[config.mk]
export PLATFORM = asap7
export DESIGN_NAME = uart_tx_arbiter_flat
export DESIGN_NICKNAME = d
export VERILOG_FILES = /design/src/rtl/uart_tx_arbiter_pkg.sv /design/src/rtl/uart_tx_arbiter_if.sv /design/src/rtl/uart_tx_arbiter_rr_pick.sv /design/src/rtl/uart_tx_arbiter.sv /design/src/flat_wrapper.sv
export SDC_FILE = /design/constraint.sdc
export NUM_CORES = 1
export LEC_CHECK = 0
export BUFFER_PORTS_ARGS = -buffer_cell BUFx2_ASAP7_75t_R
export CORE_MARGIN = 1
export CORE_UTILIZATION = 55
export CORNER = WC
export DETAILED_ROUTE_END_ITERATION = 10
export PLACE_DENSITY = 0.81
export SLEW_MARGIN = 20
export SYNTH_ARGS = -nofsm -noshare
export SYNTH_HDL_FRONTEND = slang
export SYNTH_HIERARCHICAL = 1
export SYNTH_MINIMUM_KEEP_SIZE = 0
export SYNTH_SLANG_ARGS = --single-unit
export TNS_END_PERCENT = 100
[constraint.sdc]
# times in ps, capacitances in fF
create_clock -name clk -period 621 [get_ports clk]
set_input_delay 124.2 -clock clk [delete_from_list [all_inputs] [get_ports clk]]
set_output_delay 124.2 -clock clk [all_outputs]
set_load 2 [all_outputs]
[src/rtl/uart_tx_arbiter_pkg.sv]
// Shared types and constants for the UART transmit arbiter and its helpers.
// Also holds the index-width helper reused by the round-robin picker.
package uart_tx_arbiter_pkg;

    typedef enum logic [1:0] {
        IDLE  = 2'd0,
        START = 2'd1,
        DRAIN = 2'd2,
        GAP   = 2'd3
    } state_e;

    localparam int unsigned CLK_HZ = 12_000_000;
    localparam int unsigned BAUD   = 115_200;
    // One bit period of the transmitter, used as the stop-bit guard gap.
    localparam int unsigned DIVI           = CLK_HZ / BAUD;
    localparam int          GAP_CYCLES_DEF = int'(DIVI);
    localparam int          CNT_W          = 16;

    function automatic int clog2(input int n);
        int r;
        r = 0;
        while ((1 << r) < n) r++;
        return (r < 1) ? 1 : r;
    endfunction

endpackage

[src/rtl/uart_tx_arbiter_if.sv]
// Requester byte handshake plus the level start / busy link to uart_tx.
// The arbiter uses the slave view; producers and the transmitter model use master.
interface uart_tx_arbiter_if #(
    parameter int NUM_REQ = 3
);
    logic [NUM_REQ-1:0]   req_valid;
    logic [8*NUM_REQ-1:0] req_data;
    logic [NUM_REQ-1:0]   req_last;
    logic [NUM_REQ-1:0]   req_ready;
    logic                 tx_start;
    logic [7:0]           tx_data;
    logic                 tx_busy;

    modport master (
        output req_valid, req_data, req_last, tx_busy,
        input  req_ready, tx_start, tx_data
    );

    modport slave (
        input  req_valid, req_data, req_last, tx_busy,
        output req_ready, tx_start, tx_data
    );
endinterface

[src/rtl/uart_tx_arbiter_rr_pick.sv]
// Combinational round-robin picker: first set mask bit after last_i, wrapping.
// Returns the winner as one-hot and as an index, plus an any-eligible flag.
module uart_tx_arbiter_rr_pick
    import uart_tx_arbiter_pkg::*;
#(
    parameter int N  = 3,
    parameter int IW = clog2(N)
) (
    input  logic [N-1:0]  mask_i,
    input  logic [IW-1:0] last_i,
    output logic [N-1:0]  onehot_o,
    output logic [IW-1:0] idx_o,
    output logic          any_o
);

    always_comb begin
        int            c;
        logic [IW-1:0] ci;
        onehot_o = '0;
        idx_o    = '0;
        any_o    = 1'b0;
        for (int k = 1; k <= N; k++) begin
            c  = (int'(last_i) + k) % N;
            ci = IW'(c);
            if (!any_o && mask_i[ci]) begin
                any_o        = 1'b1;
                idx_o        = ci;
                onehot_o[ci] = 1'b1;
            end
        end
    end

endmodule

[src/rtl/uart_tx_arbiter.sv]
// Shares one uart_tx among NUM_REQ byte producers with round-robin arbitration,
// packet lock, a post-busy guard gap and a start timeout.
module uart_tx_arbiter
    import uart_tx_arbiter_pkg::*;
#(
    parameter int NUM_REQ       = 3,
    parameter int GAP_CYCLES    = GAP_CYCLES_DEF,
    parameter int START_TIMEOUT = 255,
    parameter int IW            = clog2(NUM_REQ)
) (
    input  logic                clk,
    input  logic                reset,
    uart_tx_arbiter_if.slave    bus,
    output logic [IW-1:0]       grant_id,
    output logic                active,
    output logic                err_timeout
);

    localparam logic [CNT_W-1:0] TO_LIM  = CNT_W'((START_TIMEOUT > 0) ? START_TIMEOUT - 1 : 0);
    localparam logic [CNT_W-1:0] GAP_LIM = CNT_W'((GAP_CYCLES > 0) ? GAP_CYCLES - 1 : 0);

    state_e             state_q, state_d;
    logic [CNT_W-1:0]   cnt_q, cnt_d, cnt_inc;
    logic               lock_q, lock_d;
    logic [IW-1:0]      owner_q, owner_d;
    logic [IW-1:0]      last_q, last_d;
    logic [IW-1:0]      grant_q, grant_d;
    logic [7:0]         data_q, data_d;
    logic               err_q, err_d;

    logic [NUM_REQ-1:0] eligible, pick_oh, ready_c;
    logic [IW-1:0]      pick_idx;
    logic               pick_any, start_c;

    // While a packet is locked only its owner may compete.
    assign eligible = lock_q ? (bus.req_valid & (NUM_REQ'(1) << owner_q)) : bus.req_valid;

    uart_tx_arbiter_rr_pick #(.N(NUM_REQ), .IW(IW)) u_pick (
        .mask_i   (eligible),
        .last_i   (last_q),
        .onehot_o (pick_oh),
        .idx_o    (pick_idx),
        .any_o    (pick_any)
    );

    assign cnt_inc = (cnt_q == '1) ? cnt_q : cnt_q + 1'b1;

    always_comb begin
        state_d = state_q;
        cnt_d   = cnt_q;
        lock_d  = lock_q;
        owner_d = owner_q;
        last_d  = last_q;
        grant_d = grant_q;
        data_d  = data_q;
        err_d   = 1'b0;
        ready_c = '0;
        start_c = 1'b0;
        case (state_q)
            IDLE: begin
                ready_c = reset ? '0 : pick_oh;
                if (pick_any) begin
                    data_d  = bus.req_data[{pick_idx, 3'b000} +: 8];
                    grant_d = pick_idx;
                    last_d  = pick_idx;
                    owner_d = pick_idx;
                    lock_d  = ~bus.req_last[pick_idx];
                    cnt_d   = '0;
                    state_d = START;
                end
            end
            START: begin
                start_c = 1'b1;
                cnt_d   = cnt_inc;
                // Busy takes priority over a timeout landing on the same clock.
                if (bus.tx_busy) begin
                    cnt_d   = '0;
                    state_d = DRAIN;
                end else if (cnt_q >= TO_LIM) begin
                    err_d   = 1'b1;
                    lock_d  = 1'b0;
                    cnt_d   = '0;
                    state_d = IDLE;
                end
            end
            DRAIN: begin
                if (!bus.tx_busy) begin
                    cnt_d   = '0;
                    state_d = GAP;
                end
            end
            GAP: begin
                cnt_d = cnt_inc;
                if (cnt_q >= GAP_LIM) state_d = IDLE;
            end
            default: state_d = IDLE;
        endcase
    end

    always_ff @(posedge clk) begin
        if (reset) begin
            state_q <= IDLE;
            cnt_q   <= '0;
            lock_q  <= 1'b0;
            owner_q <= '0;
            last_q  <= IW'(NUM_REQ - 1);
            grant_q <= '0;
            data_q  <= '0;
            err_q   <= 1'b0;
        end else begin
            state_q <= state_d;
            cnt_q   <= cnt_d;
            lock_q  <= lock_d;
            owner_q <= owner_d;
            last_q  <= last_d;
            grant_q <= grant_d;
            data_q  <= data_d;
            err_q   <= err_d;
        end
    end

    assign bus.req_ready = ready_c;
    assign bus.tx_start  = start_c;
    assign bus.tx_data   = data_q;
    assign grant_id      = grant_q;
    assign active        = (state_q != IDLE) || lock_q;
    assign err_timeout   = err_q;

endmodule

[src/flat_wrapper.sv]
// flat-port wrapper written by rule: the top's interface ports become plain ports
module uart_tx_arbiter_flat import uart_tx_arbiter_pkg::*;
#(
    parameter int NUM_REQ       = 3,
    parameter int GAP_CYCLES    = GAP_CYCLES_DEF,
    parameter int START_TIMEOUT = 255,
    parameter int IW            = clog2(NUM_REQ)
)
  (clk, reset, grant_id, active, err_timeout, bus_req_valid, bus_req_data, bus_req_last, bus_tx_busy, bus_req_ready, bus_tx_start, bus_tx_data);
  uart_tx_arbiter_if #(.NUM_REQ(NUM_REQ)) bus_i ();
  input  logic clk;
  input  logic reset;
  output logic [IW-1:0] grant_id;
  output logic active;
  output logic err_timeout;
  input wire logic [$bits(bus_i.req_valid)-1:0] bus_req_valid;
  input wire logic [$bits(bus_i.req_data)-1:0] bus_req_data;
  input wire logic [$bits(bus_i.req_last)-1:0] bus_req_last;
  input wire logic [$bits(bus_i.tx_busy)-1:0] bus_tx_busy;
  output wire logic [$bits(bus_i.req_ready)-1:0] bus_req_ready;
  output wire logic [$bits(bus_i.tx_start)-1:0] bus_tx_start;
  output wire logic [$bits(bus_i.tx_data)-1:0] bus_tx_data;
  assign bus_i.req_valid = bus_req_valid;
  assign bus_i.req_data = bus_req_data;
  assign bus_i.req_last = bus_req_last;
  assign bus_i.tx_busy = bus_tx_busy;
  assign bus_req_ready = bus_i.req_ready;
  assign bus_tx_start = bus_i.tx_start;
  assign bus_tx_data = bus_i.tx_data;
  uart_tx_arbiter #(.NUM_REQ(NUM_REQ), .GAP_CYCLES(GAP_CYCLES), .START_TIMEOUT(START_TIMEOUT), .IW(IW)) u_core (.clk(clk), .reset(reset), .bus(bus_i), .grant_id(grant_id), .active(active), .err_timeout(err_timeout));
endmodule
==> results_dict.tcl, run 1 <==
set metrics [dict create \
    critPathCaptureType "output pin" \
    status "completed" \
    cts_sinks 31 \
    fin_nets 328 \
    synthesis.nets 292 \
    grt_pass1_vias 2210 \
    grt-busiest-layer "M2" \
    grt_pass1_wl_um 910 \
    drtPass1Iterations 4 \
    grt_setup_unrepaired "no" \
    synthTopCellsByArea "DFFHQNx1 (31%), AO21x1 (8.3%), AND2x2 (6.5%)" \
    post-route-min-period_ps 596 \
    cts_root_buffer "BUFx2" \
    min_period_over_period 0.959 \
    routed_wl_um 569 \
    synth_area_per_cell_um2 0.114 \
    port_buffers 48 \
    hold_viol_final 0 \
    min-delay-path-class "flop to flop" \
    place_congestion 0.552 \
    die_area_um2 87.1 \
    worstSetupPathType "flop to output pin" \
    vias 2356 \
    die_w_um 9.34 \
    syn_to_final_growth_pct 14.3 \
    rows 26 \
    p_seq_frac 0.398 \
    hpwl_um 438 \
    synth-main-ff-cell "DFFHQNx1" \
    drc 0 \
    core_um2 51.2 \
    viasPerCell 6.77 \
    final_common_cell "BUFx2" \
    grt_use_total 0.0811 \
    post_drt_wl_per_cell_um 1.64 \
    tns_ps 0 \
    layout_common_cells "BUFx2 (58), INVx1 (31), DFFHQNx1 (31)" \
    cts_setup_buffers 0 \
    gr-usage-m4 0.0267 \
    slew-limit-headroom 0.414 \
    yosys.area.top_type "DFFHQNx1" \
    synth_seq_cells 31 \
    io_pins 49 \
    cellLeakagePower_nw 404 \
    fin_util 0.661 \
    worstMarginPinSlew_ps 187 \
    dieHeight_um 9.34 \
    cts_buffers 5 \
    dp_slack_ps 58.9 \
    slew_violations 0 \
    finalSetupViolations 0 \
    drv_cap 0 \
    synth_area_um2 29.6 \
    worst_slack_ps 25.3 \
    grt_overflow 0 \
    synth_seq_area_share 0.305 \
    yosysWarnings 34 \
    ant_nets 0 \
    worstSkewPairLatency_ps 76 \
    synth.distinct_cells 31 \
    clk_path_buf_depth 2 \
    m2_usage 0.157 \
    cp.arrival_ps 472 \
    total_power_mw 0.150 \
    clock_skew_ps 7.15 \
    diodes 0 \
    cp_data_required_time_ps 497 \
    fmax_mhz 1680 \
    cp_max_fo 12 \
    path_clk_slew_ps 46 \
    start_util 0.578 \
    power_frac_clock 0.203 \
    combPwrFrac 0.399 \
    netlist_instances 259 \
    cp-start-kind "flop" \
    tritoncts "done" \
    grtUsagem3 0.155 \
    grt_max_degree 19 \
    cts_resized 0 \
    peakVddDrop_mv 1.11 \
    cts_htree_levels 2 \
    swShare 0.334 \
    powerDensity_mw_per_mm2 4430 \
    drt_iter0_markers 63 \
    power.internal_mw 0.0994 \
    drive_gt1_frac 0.375 \
    synth-async-reset-ratio 0 \
    netlist.area_leader.share 0.305 \
    power_switching_mw 0.0500 \
    holdBufCountCts 0 \
]
state kept, by name, indices dropped and copies added (netlist names):
signal              cells
u_core/lock_q           1
u_core/bus.tx_data      8
u_core/err_timeout      1
u_core/cnt_q           16
u_core/last_q           2
u_core/state_q          2
u_core/grant_id         1
power by group through the flow:
stage	clock network, mW	logic (mW)	registers [mW]
after floorplan	0	0.0505	0.0609
after CTS	0.0309	0.0594	0.0598
final	0.0304	0.0598	0.0597
after global placement	0	0.0588	0.0617
after global routing	0.0325	0.0627	0.0601
after detailed placement	0	0.0592	0.0618
stage by stage:
stage	cells	area (um^2)	hold WS, ps
final	348	33.8	89.3
after global routing	348	33.8	86.8
after CTS	347	33.8	88.3
after detailed placement	339	33.0	88.5
after global placement	339	33.0	87.7
after floorplan	259	29.6	84.0
worst paths after layout:
kind,from,end,slack [ps],depth (start not counted)
setup / recovery,u_core/grant_id[1],bus_req_ready[1],25,8
setup reg to reg,u_core/lock_q,u_core/bus.tx_data[5],60,9
hold reg to reg,u_core/cnt_q[15],u_core/cnt_q[15],89,1
hold / removal,u_core/cnt_q[15],u_core/cnt_q[15],89,1
cells in the mapped netlist (2+ instances only):
cell type	n
AND2x2	22
AND3x1	16
AND3x2	2
AND4x1	8
AO21x1	28
AO221x1	8
AO32x1	8
AOI22x1	2
BUFx2	21
BUFx6f	2
DFFHQNx1	31
INVx1	31
NAND2x1	15
NOR2x1	10
OA211x2	5
OA21x2	8
OAI21x1	5
OR2x2	7
OR3x1	12
OR4x1	4
OR4x2	2
OR5x1	2
XOR2x2	2
worst max-delay path, stage by stage (launching register included):
cell	delay (ps)
DFFHQNx1	99
INVx1	24
AO21x1	34
AND2x2	35
INVx1	25
AO21x1	31
OA211x2	61
AND4x1	52
BUFx2	34
per-layer routing:
layer	up-vias	wire length (um)
M3	134	264
M5	0	60
M6	0	0
M7	-	0
M1	969	-
M4	48	45
M2	1205	199
logic make-up (layout without fill, tap and decap cells):
family	after synthesis	after routing	synth area share
buffers and inverters	56	93	0.112
AO/OA/AOI/OAI	68	68	0.254
XOR/XNOR	2	2	0.0108
flip-flops	31	31	0.305
AND/OR/NAND/NOR	102	102	0.317
final cells by class:
cell class              instances  area (um^2)
repair buffers                 53         3.86
clock buffers                   7        0.685
fillers                       313         17.4
flip-flops and latches         31         9.04
clock inverters                 1       0.0729
multi-input cells             172         17.2
inverters                      32         1.41
well taps                      52         1.52
Power figures use the tool's default switching activity.
==> inputs of run 2 (changes only) <==
Settings changed: CORE_UTILIZATION 55 to 60, PLACE_DENSITY 0.81 to 0.87.
Clock period 621 ps to 769 ps, I/O delays scaled along.
==> results_dict.tcl, run 2 (synthesis results as in run 1) <==
set metrics [dict create \
    status "completed" \
    slew-limit-headroom 0.404 \
    place_congestion 0.544 \
    die_area_um2 81.4 \
    rrSetupSlack_ps 174 \
    viasPerCell 6.97 \
    worstMarginPinSlew_ps 191 \
    cts_resized 0 \
    largest_register_ffs 16 \
    grt_setup_unrepaired "no" \
    placed_cell_area_um2 32.8 \
    whs_ps 90.2 \
    reg2reg_from "u_core/last_q[0]" \
    io_pins 49 \
    rows 25 \
    drt_iter0_markers 47 \
    cp-start-kind "flop" \
    cts_root_buffer "BUFx2" \
    drtPass1Iterations 4 \
    cts_sinks 31 \
    total_power_mw 0.121 \
    drv_cap 0 \
    grt_overflow 0 \
    cp.arrival_ps 487 \
    grt_use_total 0.0840 \
    setup.worst_path.end "bus_req_ready[1]" \
    cp_data_required_time_ps 615 \
    drc 0 \
    worstSkewPairLatency_ps 76 \
    core_um2 47.0 \
    min_period_over_period 0.833 \
    ant_nets 0 \
    final_common_cell "BUFx2" \
    fmax_mhz 1560 \
    hpwl_um 431 \
    powerDensity_mw_per_mm2 3590 \
    hold_viol_final 0 \
    grt_pass1_vias 2142 \
    final_cell_area_um2 33.5 \
    post-route-min-period_ps 640 \
    critPathCaptureType "output pin" \
    holdBufCountCts 0 \
    path_clk_slew_ps 46 \
    syn_to_final_growth_pct 13.4 \
    routed_wl_um 554 \
    r2r_end "u_core/cnt_q[6]" \
    slew_violations 0 \
    clk_path_buf_depth 2 \
    start_util 0.629 \
    layout_common_cells "BUFx2 (55), INVx1 (31), DFFHQNx1 (31)" \
    fin_nets 325 \
    cp_max_fo 12 \
    tns_ps 0 \
    cts_htree_levels 2 \
    tritoncts "done" \
    finalSetupViolations 0 \
    vias 2391 \
    r2r.worst_path.cells 9 \
    diodes 0 \
    min-delay-path-class "flop to flop" \
    grt_pass1_wl_um 864 \
    worst_setup_path_startpoint "u_core/grant_id[1]" \
    clock_skew_ps 8.01 \
    worstSetupPathType "flop to output pin" \
    grt_max_degree 25 \
    cts_setup_buffers 0 \
    cts_buffers 5 \
    peakVddDrop_mv 0.982 \
    drive_gt1_frac 0.369 \
    post_drt_wl_per_cell_um 1.62 \
    regMostFlops "u_core/cnt_q" \
    port_buffers 48 \
    cellLeakagePower_nw 400 \
    dieHeight_um 9.02 \
    die_w_um 9.02 \
]
==> run 2: cell types whose count changed in the layout (fill, tap and decap cells not counted) <==
| cell | change |
|---|---|
| BUFx2 | -3 |
==> run 2: worst min path at each step <==
stage	startpoint	endpoint	slack [ps]	cells past startpoint
after detailed placement	u_core/cnt_q[15]	u_core/cnt_q[15]	90	1
final	u_core/cnt_q[15]	u_core/cnt_q[15]	90	1
after floorplan	u_core/cnt_q[15]	u_core/cnt_q[15]	84	1
after global routing	u_core/cnt_q[15]	u_core/cnt_q[15]	92	1
after global placement	u_core/cnt_q[15]	u_core/cnt_q[15]	87	1
after CTS	u_core/cnt_q[15]	u_core/cnt_q[15]	89	1
==> run 2: where the power goes <==
part	total, mW	switching (mW)	leakage [nW]	internal (mW)
combinational	0.0466	0.0226	306	0.0237
sequential	0.0491	0.00467	82.6	0.0444
clock	0.0248	0.0131	11.9	0.0117
total	0.121	0.0403	400	0.0798
==> run 2: layout make-up <==
class                      count  area (um^2)
fill                         266         13.5
sequential                    31         9.04
timing repair buffer          50         3.65
inverter                      32         1.41
tap                           50         1.46
multi-input combinational    172         17.2
clock buffer                   7        0.685
clock inverter                 1       0.0729
==> run 2: routing by layer <==
layer / vias to the layer above / wire [um] / track usage
M1: 963 / - / -
M2: 1228 / 193 / 0.168
M3: 151 / 260 / 0.169
M4: 49 / 55 / 0.0339
M5: 0 / 44 / 0.0382
M6: 0 / 0 / 0
M7: - / 0 / 0
==> run 2: metrics by stage <==
step / cells / util / worst slack (ps)
after floorplan: 259 / - / 210
after global placement: 335 / 0.697 / 183
after detailed placement: 335 / 0.697 / 180
after CTS: 343 / 0.713 / 130
after global routing: 343 / 0.713 / 115
final: 343 / 0.713 / 129
==> run 2: critical path, stage by stage (launching register included) <==
cell      delay [ps]
DFFHQNx1         106
INVx1             27
AO21x1            35
AND2x2            35
INVx1             26
AO21x1            32
OA211x2           62
AND4x1            53
BUFx2             34
==> inputs of run 3 (changes only) <==
Settings changed: ABC_AREA set to 1, CORE_UTILIZATION 60 to 52, PLACE_DENSITY 0.87 to 0.79.
Clock period 769 ps to 540 ps, I/O delays scaled along.
==> results_dict.tcl, run 3 <==
set metrics [dict create \
    crit_buf_inv 2 \
    path_cells "AND2x2 > OA21x2 > BUFx3 > OR5x1 > NAND3x1 > AND3x1 > BUFx3" \
    synth_area_per_cell_um2 0.115 \
    die_area_um2 111 \
    diodes 0 \
    viasPerCell 6.16 \
    synthTopCellsByArea "DFFHQNx1 (24%), OA21x2 (11%), NAND2x1 (9.2%)" \
    synth-main-ff-cell "DFFHQNx1" \
    largest_register_ffs 16 \
    drtPass1Iterations 4 \
    cp.arrival_ps 480 \
    slew-limit-headroom 0.423 \
    synth-async-reset-ratio 0 \
    core_um2 71.0 \
    slowest_delay_ps 102 \
    drv_cap 0 \
    netlist_instances 332 \
    cts_htree_levels 2 \
    cts_root_buffer "BUFx2" \
    vias 2848 \
    holdBufCountCts 0 \
    synthesis.nets 365 \
    grt_overflow 0 \
    slew_violations 0 \
    min-delay-path-class "input port to flop" \
    rows 31 \
    routed_wl_um 703 \
    dieHeight_um 10.6 \
    violations "setup timing" \
    min_period_over_period 1.09 \
    yosysWarnings 34 \
    post-route-min-period_ps 588 \
    total_power_mw 0.322 \
    fmax_mhz 1700 \
    cp_common_cell "BUFx3" \
    grt_max_degree 19 \
    tritoncts "done" \
    final_common_cell "BUFx2" \
    seq_area_um2 9.04 \
    worstSkewPairLatency_ps 75 \
    hpwl_um 557 \
    die_w_um 10.6 \
    drive_gt1_frac 0.433 \
    worstSetupPathType "flop to output pin" \
    place_congestion 0.560 \
    cp_max_fo 5 \
    critPathCaptureType "output pin" \
    post_drt_wl_per_cell_um 1.52 \
    synth_area_um2 38.1 \
    grt_pass1_wl_um 1170 \
    io_pins 49 \
    synth_compound_area_frac 0.277 \
    clk_path_buf_depth 2 \
    crit_path_top_delay_cell "DFFHQNx1" \
    start_util 0.536 \
    cp-start-kind "flop" \
    grt_pass1_vias 2815 \
    clock_skew_ps 7.79 \
    layout_common_cells "BUFx2 (63), INVx1 (47), OA21x2 (40)" \
    synth_xor_area_frac 0.0126 \
    ant_nets 0 \
    hold_viol_final 0 \
    finalSetupViolations 3 \
    synth-simple-area-share 0.361 \
    synthAdderAreaFrac 0 \
    netlist.area_leader.share 0.238 \
    drt_iter0_markers 54 \
    netlist_top_cells_count "INVx1 (53), NAND2x1 (40), OA21x2 (40)" \
    grt_use_total 0.0805 \
    cts_buffers 5 \
    cp_data_required_time_ps 432 \
    status "complete, but fails checks" \
    synth_seq_cells 31 \
    fin_nets 433 \
    multiInputGateArea_um2 24.9 \
    yosys.area.top_type "DFFHQNx1" \
    cpLargestDelayFamily "simple AND/OR/NAND/NOR gates" \
    path_clk_slew_ps 47 \
    worst_slack_ps -48.4 \
    syn_to_final_growth_pct 19.2 \
    synth_comb_area_leader "simple AND/OR/NAND/NOR gates" \
    powerDensity_mw_per_mm2 7110 \
    synth.distinct_cells 31 \
    synth_seq_area_share 0.238 \
    dp_slack_ps -3.11 \
    regMostFlops "u_core/cnt_q" \
    worstMarginPinSlew_ps 185 \
    drc 0 \
    peakVddDrop_mv 1.93 \
    port_buffers 48 \
    synth_most_common_cell "INVx1" \
    cts_sinks 31 \
    grt_setup_unrepaired "yes" \
    cellLeakagePower_nw 552 \
    fillers 384 \
]
## run 3: cell types whose count changed after synthesis, sizes merged, moves of 11 or more
cell | previous run | this run
INV | 32 | 58
AND3 | 18 | 5
NAND3 | 1 | 12
NOR2 | 10 | 35
BUF | 24 | 13
AOI21 | 1 | 19
OA21 | 8 | 40
OAI21 | 5 | 29
AO21 | 28 | 7
NAND2 | 15 | 47
## run 3: logic make-up (layout without fill, tap and decap cells)
kind of cell,count (synthesis),after routing
compound gates,97,97
flops,31,31
simple gates,130,130
xor+xnor,3,3
buf+inv,71,139
## run 3: repair_timing
item                       in CTS  in global routing
pin swaps                       9                  5
setup buffers                   7                  3
setup endpoints to repair      12                 12
gates resized for setup        15                 11
cloned                          0                  1
## run 3: final timing paths
path	start	end	slack, ps	cells past startpoint
setup / recovery	u_core/grant_id[1]	bus_req_ready[2]	-48	7
hold / removal	bus_req_data[23]	u_core/bus.tx_data[7]	88	4
hold reg to reg	u_core/cnt_q[15]	u_core/cnt_q[15]	92	1
setup reg to reg	u_core/lock_q	u_core/lock_q	7	15
## run 3: power by group
part	internal, mW	switching, mW
Clock	0.0161	0.0181
Combinational	0.101	0.109
Sequential	0.0720	0.00547
Total	0.189	0.133
## run 3: layer usage
layer / part of all wire / vias to the layer above / global-route usage / wire (um)
M7: 0 / - / 0 / 0
M6: 0 / 0 / 0 / 0
M1: - / 1193 / - / -
M5: 0.046 / 0 / 0.0243 / 32
M3: 0.51 / 122 / 0.174 / 360
M2: 0.37 / 1491 / 0.168 / 263
M4: 0.067 / 42 / 0.0215 / 47
## run 3: layout make-up
type | count | area share
Tap cell | 62 | 0.0399
Sequential cell | 31 | 0.199
Clock buffer | 7 | 0.0151
Timing Repair Buffer | 73 | 0.127
Inverter | 58 | 0.0666
Multi-Input combinational cell | 230 | 0.550
Timing Repair inverter | 1 | 0.00225
## run 3: worst min-delay path, stage by stage
cell	delay (ps)
BUFx2	23
INVx1	13
OAI21x1	12
OA21x2	34
## run 3: through the flow
stage / instances / setup TNS, ps / utilization / area (um^2) / hold WS, ps
2_1_floorplan: 332 / 0 / - / 38.1 / 88.3
3_3_place_gp: 445 / 0 / 0.611 / 43.4 / 91.2
3_5_place_dp: 445 / -3.11 / 0.611 / 43.4 / 91.9
4_1_cts: 458 / -122 / 0.631 / 44.8 / 86.3
5_1_grt: 462 / -211 / 0.639 / 45.3 / 82.7
6_report: 462 / -138 / 0.639 / 45.3 / 87.9
